$ cat src/rtl/pipe_hazard_ctrl.sv
// pipe_hazard_ctrl: stall/flush sequencing for the 16-bit pipeline.
// Combines load-use hazards, MEM-resolved taken branches and the multi-cycle
// EX unit handshake into PC / IF/ID / ID/EX / EX/MEM stall and flush controls.
// Optional build macro HAZ_PERF_CNT_EN adds a saturating stall-cycle counter;
// without it stall_cycles is tied to zero.
// When stall and flush both target one register, the pipe registers apply the flush.

module pipe_hazard_ctrl #(
   parameter int REG_AW       = 4,
   parameter int REDIRECT_CYC = 1,
   parameter int MC_TIMEOUT   = 32
) (
   input  logic              clk,
   input  logic              rst,
   input  logic [REG_AW-1:0] id_rs1,
   input  logic [REG_AW-1:0] id_rs2,
   input  logic              id_uses_rs1,
   input  logic              id_uses_rs2,
   input  logic [REG_AW-1:0] ex_rd,
   input  logic              ex_mem_read,
   input  logic              ex_mc_start,
   input  logic              ex_mc_done,
   input  logic              mem_branch,
   input  logic              mem_branch_ne,
   input  logic              mem_zero,
   output logic              stall_pc,
   output logic              stall_if_id,
   output logic              stall_id_ex,
   output logic              flush_if_id,
   output logic              flush_id_ex,
   output logic              flush_mem,
   output logic              pc_sel_branch,
   output logic              mc_abort,
   output logic              mc_timeout,
   output logic [15:0]       stall_cycles
);

   localparam int MC_CW = $clog2(MC_TIMEOUT + 1);
   localparam logic [MC_CW-1:0] MC_LIMIT      = MC_CW'(MC_TIMEOUT);
   localparam logic [MC_CW-1:0] MC_FIRST      = MC_CW'(1);
   localparam logic [1:0]       REDIRECT_LOAD = 2'(REDIRECT_CYC);

   typedef enum logic [1:0] {
      RUN      = 2'd0,
      MC_WAIT  = 2'd1,
      REDIRECT = 2'd2
   } state_t;

   state_t           state;
   state_t           state_next;
   logic [MC_CW-1:0] mc_cnt;
   logic [MC_CW-1:0] mc_cnt_next;
   logic [1:0]       redir_cnt;
   logic [1:0]       redir_cnt_next;
   logic             timeout_q;
   logic             timeout_set;
   logic             br_taken;
   logic             load_use;
   logic             rs1_hit;
   logic             rs2_hit;

   // Branch resolution and load-use detection; a MEM slot claiming both BEQ and BNE is not taken, R0 never hazards.
   always_comb begin
      br_taken = ((mem_branch & mem_zero) | (mem_branch_ne & ~mem_zero))
                 & ~(mem_branch & mem_branch_ne);
      rs1_hit  = id_uses_rs1 & (id_rs1 == ex_rd);
      rs2_hit  = id_uses_rs2 & (id_rs2 == ex_rd);
      load_use = ex_mem_read & (ex_rd != '0) & (rs1_hit | rs2_hit);
   end

   // Next-state and control decode; everything is held at zero while reset is asserted.
   always_comb begin
      stall_pc       = 1'b0;
      stall_if_id    = 1'b0;
      stall_id_ex    = 1'b0;
      flush_if_id    = 1'b0;
      flush_id_ex    = 1'b0;
      flush_mem      = 1'b0;
      pc_sel_branch  = 1'b0;
      mc_abort       = 1'b0;
      state_next     = state;
      mc_cnt_next    = mc_cnt;
      redir_cnt_next = redir_cnt;
      timeout_set    = 1'b0;
      if (!rst) begin
         unique case (state)
            RUN: begin
               if (br_taken) begin
                  pc_sel_branch  = 1'b1;
                  flush_if_id    = 1'b1;
                  flush_id_ex    = 1'b1;
                  flush_mem      = 1'b1;
                  state_next     = REDIRECT;
                  redir_cnt_next = REDIRECT_LOAD;
               end else if (ex_mc_start && !ex_mc_done) begin
                  stall_pc    = 1'b1;
                  stall_if_id = 1'b1;
                  stall_id_ex = 1'b1;
                  flush_mem   = 1'b1;
                  state_next  = MC_WAIT;
                  mc_cnt_next = MC_FIRST;
               end else if (!ex_mc_start && load_use) begin
                  stall_pc    = 1'b1;
                  stall_if_id = 1'b1;
                  flush_id_ex = 1'b1;
               end
            end
            MC_WAIT: begin
               if (br_taken) begin
                  pc_sel_branch  = 1'b1;
                  flush_if_id    = 1'b1;
                  flush_id_ex    = 1'b1;
                  flush_mem      = 1'b1;
                  mc_abort       = 1'b1;
                  state_next     = REDIRECT;
                  redir_cnt_next = REDIRECT_LOAD;
               end else if (ex_mc_done) begin
                  state_next = RUN;
               end else if (mc_cnt == MC_LIMIT) begin
                  stall_pc    = 1'b1;
                  stall_if_id = 1'b1;
                  stall_id_ex = 1'b1;
                  flush_mem   = 1'b1;
                  mc_abort    = 1'b1;
                  timeout_set = 1'b1;
                  state_next  = RUN;
               end else begin
                  stall_pc    = 1'b1;
                  stall_if_id = 1'b1;
                  stall_id_ex = 1'b1;
                  flush_mem   = 1'b1;
                  mc_cnt_next = mc_cnt + 1'b1;
               end
            end
            REDIRECT: begin
               flush_if_id = 1'b1;
               if (redir_cnt == 2'd1) begin
                  state_next = RUN;
               end else begin
                  redir_cnt_next = redir_cnt - 2'd1;
               end
            end
            default: begin
               state_next = RUN;
            end
         endcase
      end
   end

   // State, sequencing counters and the sticky timeout flag.
   always_ff @(posedge clk) begin
      if (rst) begin
         state     <= RUN;
         mc_cnt    <= '0;
         redir_cnt <= '0;
         timeout_q <= 1'b0;
      end else begin
         state     <= state_next;
         mc_cnt    <= mc_cnt_next;
         redir_cnt <= redir_cnt_next;
         timeout_q <= timeout_q | timeout_set;
      end
   end

   assign mc_timeout = timeout_q & ~rst;

`ifdef HAZ_PERF_CNT_EN
   logic [15:0] stall_cnt;

   // Count every cycle the PC is held, saturating at the top value.
   always_ff @(posedge clk) begin
      if (rst) begin
         stall_cnt <= '0;
      end else if (stall_pc && (stall_cnt != 16'hFFFF)) begin
         stall_cnt <= stall_cnt + 16'd1;
      end
   end

   assign stall_cycles = rst ? 16'd0 : stall_cnt;
`else
   assign stall_cycles = 16'd0;
`endif

endmodule

$ cat config.mk
export PLATFORM = ihp-sg13g2
export DESIGN_NAME = pipe_hazard_ctrl
export DESIGN_NICKNAME = d
export VERILOG_FILES = /design/src/rtl/pipe_hazard_ctrl.sv
export SDC_FILE = /design/constraint.sdc
export NUM_CORES = 1
export LEC_CHECK = 0
export BUFFER_PORTS_ARGS = -buffer_cell sg13g2_buf_2
export CORE_UTILIZATION = 30
export CTS_CLUSTER_DIAMETER = 80
export DETAILED_ROUTE_END_ITERATION = 6
export PLACE_DENSITY = 0.55
export SLEW_MARGIN = 20
export SYNTH_ARGS = -nofsm -noshare
export SYNTH_HDL_FRONTEND = slang
export SYNTH_SLANG_ARGS = --single-unit
export TNS_END_PERCENT = 20
$ cat constraint.sdc
create_clock -name clk -period 1.05 [get_ports clk]
set_clock_uncertainty 0.2 [all_clocks]
set_input_delay 0.105 -clock clk [delete_from_list [all_inputs] [get_ports clk]]
set_output_delay 0.105 -clock clk [all_outputs]
set_load 0.02 [all_outputs]
$ cat ihp-sg13g2_excerpts/config.mk
# Some lines of ihp-sg13g2/config.mk
# A value set with ?= is a default, which the design's own settings replace.
export DONT_USE_CELLS += \
sg13g2_lgcp_1 \
sg13g2_sighold \
sg13g2_slgcp_1 \
sg13g2_dfrbp_2
export IO_PLACER_V ?= Metal2
export IO_PLACER_H ?= Metal3
export CORE_MARGIN ?= 17.5
export PLACE_DENSITY ?= 0.65
export MIN_ROUTING_LAYER    ?= Metal2
export MAX_ROUTING_LAYER    ?= Metal5
$ cat ihp-sg13g2_excerpts/tech.lef
# Some lines of ihp-sg13g2/lef/sg13g2_tech.lef
LAYER Metal1
  TYPE ROUTING ;
  DIRECTION HORIZONTAL ;
  PITCH 0.42 ;
  WIDTH 0.16 ;
END Metal1
LAYER Metal2
  TYPE ROUTING ;
  DIRECTION VERTICAL ;
  PITCH 0.48 ;
  WIDTH 0.20 ;
END Metal2
LAYER Metal3
  TYPE ROUTING ;
  DIRECTION HORIZONTAL ;
  PITCH 0.42 ;
  WIDTH 0.20 ;
END Metal3
LAYER Metal4
  TYPE ROUTING ;
  DIRECTION VERTICAL ;
  PITCH 0.48 ;
  WIDTH 0.20 ;
END Metal4
LAYER Metal5
  TYPE ROUTING ;
  DIRECTION HORIZONTAL ;
  PITCH 0.42 ;
  WIDTH 0.20 ;
END Metal5
# Some lines of ihp-sg13g2/lef/sg13g2_stdcell.lef
SITE CoreSite
  CLASS CORE ;
  SIZE 0.48 BY 3.78 ;
END CoreSite
$ cat ihp-sg13g2_excerpts/setRC.tcl
# Some lines of ihp-sg13g2/setRC.tcl
# Resistance in kohm and capacitance in pF, per um of wire. Final timing uses extracted values instead.
set_layer_rc -layer Metal2 -resistance 2.53519E-03 -capacitance 1.69121E-04
set_layer_rc -layer Metal3 -resistance 1.54329E-03 -capacitance 1.82832E-04
set_layer_rc -layer Metal4 -resistance 6.31424E-04 -capacitance 1.66454E-04
set_layer_rc -layer Metal5 -resistance 6.84051E-04 -capacitance 8.57431E-05
set_wire_rc -signal -resistance 2.07259E-03 -capacitance 1.73072E-04
set_wire_rc -clock -resistance 2.48603E-03 -capacitance 1.44812E-04
$ cat ihp-sg13g2_excerpts/cells.lib
/* Excerpt of the cell library that the flow read, with its values unchanged. It holds, for a
   selection of cell families, the type with the most total area after synthesis (run 1). It also
   covers part of the worst setup path after synthesis (run 1). Some of that path's arcs have their
   delay table, in full. Of an arc's conditions, only those that set its delay on the path are kept.
   The other tables are samples, cut to their first index points. Other cells, attributes and tables
   are omitted. */
/* ihp-sg13g2/lib/sg13g2_stdcell_typ_1p20V_25C.lib */
library (sg13g2_stdcell_typ_1p20V_25C) {
  delay_model : table_lookup;
  capacitive_load_unit (1,pf);
  leakage_power_unit : "1pW";
  time_unit : "1ns";
  voltage_unit : "1V";
  input_threshold_pct_fall : 50;
  input_threshold_pct_rise : 50;
  nom_temperature : 25;
  nom_voltage : 1.2;
  output_threshold_pct_fall : 50;
  output_threshold_pct_rise : 50;
  slew_lower_threshold_pct_fall : 20;
  slew_lower_threshold_pct_rise : 20;
  slew_upper_threshold_pct_fall : 80;
  slew_upper_threshold_pct_rise : 80;
  operating_conditions (sg13g2_stdcell_typ_1p20V_25C) {
    process : 1;
    temperature : 25;
    voltage : 1.2;
  }
  lu_table_template (TIMING_DELAY_7x7ds1) {
    variable_1 : input_net_transition;
    variable_2 : total_output_net_capacitance;
  }
  power_lut_template (passive_POWER_7x1ds1) {
    variable_1 : input_transition_time;
  }
  cell (sg13g2_buf_1) {
    area : 7.2576;
    cell_leakage_power : 110.317;
    pin (X) {
      direction : "output";
      function : "A";
      timing () {
        related_pin : "A";
        timing_sense : positive_unate;
        timing_type : combinational;
        cell_fall (TIMING_DELAY_7x7ds1) {
          index_1 ("0.0186, 0.0966, 0.174, 0.3294, 0.6408, 1.263, 2.5074");
          index_2 ("0.001, 0.0234, 0.039, 0.0648, 0.108, 0.18, 0.3");
          values ( \
            "0.0526983, 0.107891, 0.142774, 0.200168, 0.296146, 0.455843, 0.722237", \
            "0.0854813, 0.142136, 0.177085, 0.234525, 0.330515, 0.491617, 0.756459", \
            "0.105421, 0.163464, 0.198522, 0.256115, 0.352066, 0.511884, 0.778005", \
            "0.132725, 0.194589, 0.229552, 0.287209, 0.383192, 0.54323, 0.809102", \
            "0.16867, 0.237272, 0.27227, 0.32979, 0.425438, 0.585066, 0.851331", \
            "0.212305, 0.292907, 0.329177, 0.387075, 0.482603, 0.641712, 0.908017", \
            "0.262584, 0.362418, 0.402889, 0.463657, 0.559591, 0.719389, 0.985341" \
          );
        }
      }
    }
    pin (A) {
      direction : "input";
      capacitance : 0.00226339;
    }
  }
  cell (sg13g2_dfrbpq_1) {
    area : 48.9888;
    cell_leakage_power : 510.516;
    pin (Q) {
      direction : "output";
      function : "IQ";
    }
    pin (CLK) {
      direction : "input";
      capacitance : 0.00276968;
      internal_power () {
        rise_power (passive_POWER_7x1ds1) {
          index_1 ("0.0186, 0.0966");
          values ( \
            "0.0110468, 0.0106605" \
          );
        }
      }
    }
    pin (D) {
      direction : "input";
      capacitance : 0.00141962;
    }
    pin (RESET_B) {
      direction : "input";
      capacitance : 0.00508666;
    }
    ff (IQ,IQN) {
      clear : "RESET_B'";
      clocked_on : "CLK";
      next_state : "D";
    }
  }
  cell (sg13g2_nor2_1) {
    area : 7.2576;
    cell_leakage_power : 82.9235;
    pin (Y) {
      direction : "output";
      function : "!(A+B)";
    }
    pin (A) {
      direction : "input";
      capacitance : 0.00304068;
    }
    pin (B) {
      direction : "input";
      capacitance : 0.00291906;
    }
  }
  cell (sg13g2_o21ai_1) {
    area : 9.072;
    cell_leakage_power : 126.64;
    pin (Y) {
      direction : "output";
      function : "!((A1+A2)*B1)";
      timing () {
        related_pin : "B1";
        timing_sense : negative_unate;
        timing_type : combinational;
        when : "(!A1 * A2)";
        cell_fall (TIMING_DELAY_7x7ds1) {
          index_1 ("0.0186, 0.0966, 0.174, 0.3294, 0.6408, 1.263, 2.5074");
          index_2 ("0.001, 0.0234, 0.039, 0.0648, 0.108, 0.18, 0.3");
          values ( \
            "0.0305325, 0.125421, 0.189685, 0.295857, 0.473533, 0.769475, 1.2627", \
            "0.0513187, 0.164905, 0.230136, 0.336448, 0.514298, 0.81075, 1.30396", \
            "0.0623565, 0.198658, 0.268314, 0.376429, 0.554242, 0.850408, 1.34397", \
            "0.0764785, 0.250706, 0.332275, 0.450627, 0.633447, 0.929889, 1.42266", \
            "0.0946925, 0.325776, 0.429484, 0.57201, 0.778373, 1.08925, 1.58432", \
            "0.116567, 0.429012, 0.565673, 0.750947, 1.00547, 1.36629, 1.89842", \
            "0.139551, 0.558188, 0.747135, 0.995308, 1.33004, 1.78661, 2.42144" \
          );
        }
      }
    }
    pin (A1) {
      direction : "input";
      capacitance : 0.00337155;
    }
    pin (A2) {
      direction : "input";
      capacitance : 0.0033406;
    }
    pin (B1) {
      direction : "input";
      capacitance : 0.00320963;
    }
  }
}
Cells and area after synthesis (run 1), for the excerpt's cell types
Cells by type: dfrbpq_1 (number 11, area of all instances 538.9 um^2); buf_1 (number 20, area of all instances 145.2 um^2); nor2_1 (number 16, area of all instances 116.1 um^2); o21ai_1 (number 10, area of all instances 90.7 um^2); types not in the excerpt (22) (number 78, area of all instances 783.7 um^2); total (number 135, area of all instances 1674.5 um^2).

Cell delays on the worst setup path before layout (run 1)
OpenSTA, ideal clock, no wires.

Path kind: reg-to-output. Launch clock arrival: 0.0000 ns.

Arc by arc: dfrbpq_1 (arc CLK to Q, edge in and out rise to fall, slew at the input 0.0000 ns, load capacitance 0.0022 pF, cell delay 0.1483 ns); buf_1 (arc A to X, edge in and out fall to fall, slew at the input 0.0180 ns, load capacitance 0.0275 pF, cell delay 0.1169 ns); or2_1 (arc A to X, edge in and out fall to fall, slew at the input 0.0921 ns, load capacitance 0.0117 pF, cell delay 0.1516 ns); nor4_1 (arc C to Y, edge in and out fall to rise, slew at the input 0.0535 ns, load capacitance 0.0033 pF, cell delay 0.1358 ns); o21ai_1 (arc B1 to Y, edge in and out rise to fall, slew at the input 0.1205 ns, load capacitance 0.0061 pF, cell delay 0.0820 ns); o21ai_1 (arc A2 to Y, edge in and out fall to rise, slew at the input 0.0658 ns, load capacitance 0.0223 pF, cell delay 0.2300 ns); buf_1 (arc A to X, edge in and out rise to rise, slew at the input 0.2519 ns, load capacitance 0.0200 pF, cell delay 0.1764 ns).

Arrival time: 1.0410 ns. Required time: 0.7450 ns. Path slack: -0.2960 ns.

==> impl_metrics.toml, run 1 <==
[status]
status = "finished with violations"
violations = "negative setup slack"

[global_route]
first_global_vias = 1083
grt_max_degree = 8
grt_pass1_wl_um = 6750
antenna_found_initial = 0
grt_usage_pct = 4.96
grt_remaining_overflow = 0

[critical_path]
path_max_fanout = 3
rr_worst_depth = 6
r2r_start = "state[0]$_SDFFE_PP0P_"
regToRegSetupSlack_ns = -0.13
crit_start = "state[0]$_SDFFE_PP0P_"
r2r-end = "mc_cnt[1]$_SDFFE_PP0P_"
crit_arrival_ns = 0.99
required_ns = 0.74
cp-endpoint = "stall_if_id"
cp-end-kind = "output pin"
worstSetupStartpointType = "flop"
path_class = "reg -> out"

[clocking]
tritoncts = "done"
clock-sinks = 11
cts_buffers = 3
path_clk_slew_ns = 0.04
worstSkewPairLatency_ns = 0.17
clockRootBuffer = "buf_4"
h-tree-depth = 1
cts_max_path_buffers = 2

[timing]
finalMaxSlewViolations = 0
finalCriticalPeriod_ns = 1.29
max_freq_mhz = 775
worst_pin_slew_ns = 0.240
rsz0062_at_grt = "yes"
drv_fanout = 0
hold-worst-slack_ns = 0.0486
setup_tns_ns = -2.16
final_hold_viol_count = 0
timing.slew.headroom_pct = 90.4
setup_viol = 16
finalWorstSetupSlack_ns = -0.240
fin_crit_sh_pct = 123

[route]
vias = 1089
vias_per_cell = 4.91
wl_per_cell_um = 19.4
drt-total-wl_um = 4310
dr.first_iter.drc_count = 32
ant_nets = 0
firstDrtPassIters = 4
drc_errors = 0

[logic_synthesis]
syn_inst = 135
synth_compound_area_share_pct = 15.4
ys_seq_elements = 11
ys_types = 26
synthMuxAreaShare_pct = 3.25
yosysSeqAreaShare_pct = 32.2
synth_simple_gate_area_share_pct = 32.4
syn_area_um2 = 1670
synth-xor-area-share_pct = 4.33
ys_warn_count = 1
avgSynthCellArea_um2 = 12.4
synth_comb_area_leader = "simple AND/OR/NAND/NOR gates"

[hold_path]
min_path_type = "in -> reg"

[cells_and_area]
layout.nets = 245
final_util_pct = 46.1
drive_above_1_share_pct = 23.9
final_common_cell = "buf_1"
num-fill-cells = 347
fin_area_um2 = 2460
area_growth_pct = 47.1
instances_no_fill = 222
antenna_cells = 0
layout_common_cells = "buf_1 (39), buf_2 (36), tielo (16), nor2_1 (13), tiehi (11)"

[die]
io_pins = 47
row_count = 19
dieArea_um2 = 12000
num_tap_cells = 0
die_y_um = 110
start_util_pct = 31.3
chipWidth_um = 110
core_area_um2 = 5340

[power]
leakagePower_nw = 190
p_int_uw = 799
finalPower_mw = 1.03
p_clk_share_pct = 19.7
power.density_nw_per_um2 = 419
switchingPower_uw = 234
vdd_drop_max_v = 0.00229
combPwrFrac_pct = 23.0
seq_power_share_pct = 57.2
p_sw_share_pct = 22.7

[flow_run]
maxCapViolCount = 0

[place]
dp_cells = 212
place_area_um2 = 2320
dpl.hpwl_um = 3690
portBuffers = 30
place_congestion = 0.539
pre_cts_slack_ns = -0.220
==> repair_timing <==
item	CTS	global route
endpoints found under the setup margin	16	17
pin swaps	11	7
gates resized for setup	8	5
hold buffers	1	0
setup buffers	3	2
hold endpoints to repair	3	0
==> synthesized netlist by cell type (all sizes together) <==
| cell | number | share of area [%] |
|---|---|---|
| or2 | 2 | 1.1 |
| tiehi | 1 | 0.43 |
| nand4 | 2 | 1.3 |
| o21ai | 10 | 5.4 |
| nor4 | 7 | 4.6 |
| dfrbpq | 11 | 32 |
| nor2b | 6 | 3.3 |
| nand3 | 4 | 2.2 |
| nor2 | 18 | 8.2 |
| nand2b | 8 | 4.3 |
| and3 | 3 | 2.3 |
| xnor2 | 1 | 0.87 |
| and2 | 4 | 2.2 |
| tielo | 1 | 0.43 |
| xor2 | 4 | 3.5 |
| inv | 9 | 2.9 |
| a21o | 2 | 1.5 |
| a21oi | 6 | 3.3 |
| a22oi | 4 | 2.6 |
| mux2 | 3 | 3.3 |
| buf | 20 | 8.7 |
| nand2 | 4 | 1.7 |
| a221oi | 3 | 2.6 |
| nor3 | 1 | 0.54 |
| nand3b | 1 | 0.76 |
==> worst min path at each step <==
stage                              start                     end  depth (start not counted)
floorplan           timeout_q$_SDFF_PP0_    timeout_q$_SDFF_PP0_                          2
global placement    timeout_q$_SDFF_PP0_    timeout_q$_SDFF_PP0_                          2
detailed placement  timeout_q$_SDFF_PP0_    timeout_q$_SDFF_PP0_                          2
CTS                                  rst    timeout_q$_SDFF_PP0_                          4
global route                         rst    timeout_q$_SDFF_PP0_                          4
finish                        ex_mc_done  mc_cnt[2]$_SDFFE_PP0P_                          5
==> power by group through the flow <==
stage               clock (mW)  sequential, mW  combinational [mW]
floorplan                    0           0.597               0.142
global placement             0           0.597               0.213
detailed placement           0           0.598               0.219
CTS                      0.212           0.590               0.229
global route             0.230           0.592               0.263
finish                   0.204           0.592               0.238
==> registers in the layout, indices dropped and copies added, names as in the netlist <==
name	flops
mc_cnt	6
redir_cnt	2
state	2
timeout_q	1
==> cell type report <==
type | count | area [µm²] | share of cell area (%)
Clock buffer | 3 | 43.5 | 1.77
Clock inverter | 1 | 5.44 | 0.221
Inverter | 9 | 49.0 | 1.99
Multi-Input combinational cell | 93 | 973 | 39.5
Sequential cell | 11 | 543 | 22.0
Tie cell | 27 | 196 | 7.95
Timing Repair Buffer | 78 | 655 | 26.6
==> worst max-delay path, stage by stage, from the launching register on <==
cell and delay, ns:
dfrbpq_2 0.19, or2_1 0.12, nor4_2 0.14, o21ai_1 0.09
o21ai_1 0.14, buf_2 0.13
==> cell families (layout without fill, tap and decap cells) <==
kind of cell | Yosys count | in the layout
xor gates and xnor gates | 5 | 5
muxes | 3 | 3
AOI/OAI and AO/OA | 25 | 25
buffers and inverters | 29 | 91
DFF | 11 | 11
other | 2 | 27
and+or+nand+nor | 60 | 60
==> metal layers <==
layer | vias up | wire (µm) | GRT usage, % | part of all wire [%]
Metal2 | 469 | 2500 | 13.5 | 58
Metal1 | 599 | - | - | -
Metal4 | 0 | 123 | 0 | 2.9
Metal5 | - | 0 | 0 | 0
Metal3 | 21 | 1680 | 7.19 | 39
No activity file was read; power rests on OpenSTA's default activity.
==> run 2, diff against run 1 <==
ABC_AREA = 1   (was not set)
CTS_BUF_LIST = sg13g2_buf_2   (was not set)
PLACE_DENSITY = 0.54   (was 0.55)
==> impl_metrics.toml, run 2 <==
[status]
status = "finished with violations"
violations = "negative setup slack"

[clocking]
cts_buffers = 3
h-tree-depth = 1
cts_max_path_buffers = 2
tritoncts = "done"
clock-sinks = 11
worstSkewPairLatency_ns = 0.17
clockRootBuffer = "buf_2"
path_clk_slew_ns = 0.07

[hold_path]
min_path_type = "in -> reg"
holdCritStartpoint = "rst"

[timing]
finalMaxSlewViolations = 0
final_hold_viol_count = 0
worst_pin_slew_ns = 0.146
max_freq_mhz = 804
setup_tns_ns = -1.87
drv_fanout = 0
finalCriticalPeriod_ns = 1.24
finalWorstSetupSlack_ns = -0.193
rsz0062_at_grt = "yes"
timing.slew.headroom_pct = 94.2
setup_viol = 15
fin_crit_sh_pct = 118

[place]
place_congestion = 0.454
portBuffers = 30
dp_cells = 238
dpl.hpwl_um = 3400

[flow_run]
maxCapViolCount = 0

[route]
drc_errors = 0
vias = 1098
vias_per_cell = 4.46
ant_nets = 0
wl_per_cell_um = 16.0
firstDrtPassIters = 4
dr.first_iter.drc_count = 33
drt-total-wl_um = 3930

[cells_and_area]
num-fill-cells = 405
layout_common_cells = "buf_1 (39), buf_2 (36), nand2_1 (20), inv_1 (18), tielo (16)"
instances_no_fill = 246
antenna_cells = 0
drive_above_1_share_pct = 29.3
largest_reg_flops = 6
final_common_cell = "buf_1"
top_regs = "mc_cnt: 6 flops, redir_cnt: 2 flops, state: 2 flops"
largest_register = "mc_cnt"
layout.nets = 269
final_util_pct = 43.4
area_growth_pct = 40.1

[die]
die_y_um = 113
chipWidth_um = 113
core_area_um2 = 5840
row_count = 20
num_tap_cells = 0
start_util_pct = 31.0
dieArea_um2 = 12700
io_pins = 47

[power]
vdd_drop_max_v = 0.00509
power.density_nw_per_um2 = 398
leakagePower_nw = 212

[logic_synthesis]
synth_area_leader_cell = "dfrbpq_1"
ys_types = 25
netlist.area_leader.share_pct = 29.8
synth_ff_type = "dfrbpq_1"
yosysSeqAreaShare_pct = 29.8
ys_seq_elements = 11
yosysMostFrequentCell = "nand2_1"
netlist_top_cells_area = "dfrbpq_1 (30%), nand2_1 (9.2%), nor2_1 (7.2%), buf_1 (6.8%), inv_1 (6.3%)"
syn_inst = 162
synth.cells.most_frequent = "nand2_1 (23), inv_1 (21), nor2_1 (18)"
avgSynthCellArea_um2 = 11.2
ys_warn_count = 1
syn_area_um2 = 1810

[global_route]
antenna_found_initial = 0
grt_usage_pct = 4.27
grt_remaining_overflow = 0
grt_pass1_wl_um = 6240
grt_max_degree = 8
first_global_vias = 1124

[critical_path]
path_class = "reg -> out"
crit_start = "state[0]$_SDFFE_PP0P_"
cp-end-kind = "output pin"
worstSetupStartpointType = "flop"
path_max_fanout = 3
r2r_start = "state[0]$_SDFFE_PP0P_"
required_ns = 0.74
crit_arrival_ns = 0.94
[run 2: cell types whose count changed in the layout (fill, tap and decap cells not counted), moves of 4 or more]
cell,previous run,this run
nand2b_1,8,2
nand2_2,0,10
inv_2,0,6
nor3_1,1,6
nand2_1,4,20
nand3_1,4,10
inv_1,10,18
and2_1,4,0
a22oi_1,4,0
buf_4,5,0
[run 2: cells by family after synthesis]
kind of cell    synth area share [%]
buf+inv                         17.6
other cells                    0.802
compound gates                  10.0
xor+xnor                        3.21
simple gates                    38.6
flops                           29.8
[run 2: critical path, stage by stage, from the launching register on]
cell and delay, ns:
dfrbpq_2 0.21, inv_2 0.03, nor2_2 0.07, inv_2 0.04
nor2_2 0.06, nand2_1 0.06, o21ai_1 0.07, nand2b_1 0.12
buf_2 0.11
[run 2: through the flow]
step	cell area (µm²)	hold slack, ns	setup WS [ns]	power, mW
detailed placement	2400	0.113	-0.0716	0.843
global placement	2400	0.110	-0.0712	0.842
global route	2530	0.00187	-0.272	1.06
CTS	2480	0.000234	-0.189	0.995
floorplan	2000	0.0254	-0.247	0.763
finish	2530	0.00173	-0.193	1.01
[run 2: area by class of cell]
type	count	area, µm²	area share, %
tie	27	196	7.73
clock inverter	1	5.44	0.215
sequential	11	548	21.6
inverter	25	158	6.23
multi-input combinational	105	971	38.3
timing repair buffer	74	630	24.8
clock buffer	3	27.2	1.07
[run 2: power breakdown]
group	switching, mW	internal, mW
clock	0.0942	0.0602
combinational	0.144	0.111
sequential	0.00980	0.589
total	0.248	0.760
[run 2: worst paths after layout]
check | cells past startpoint | slack [ns] | to
worst max register to register | 9 | -0.13 | mc_cnt[4]$_SDFFE_PP0P_
worst min-delay path | 3 | 0.002 | mc_cnt[4]$_SDFFE_PP0P_
worst min register to register | 2 | 0.13 | redir_cnt[0]$_SDFFE_PP0P_
worst max-delay path | 8 | -0.19 | stall_if_id
[run 2: timing repair]
item,4_1_cts,5_1_grt
setup buffers,4,0
pin swaps,1,3
hold buffers,0,0
endpoints found under the setup margin,16,19
endpoints found under the hold margin,0,0
resized for setup,7,10
gates cloned,0,0
[run 2: metal layers]
| layer | track usage (%) | routed length, µm | vias up | share of wire [%] |
|---|---|---|---|---|
| Metal5 | 0 | 0 | - | 0 |
| Metal2 | 9.93 | 1990 | 457 | 51 |
| Metal4 | 0 | 14 | 0 | 0.36 |
| Metal1 | - | - | 635 | - |
| Metal3 | 7.43 | 1930 | 6 | 49 |
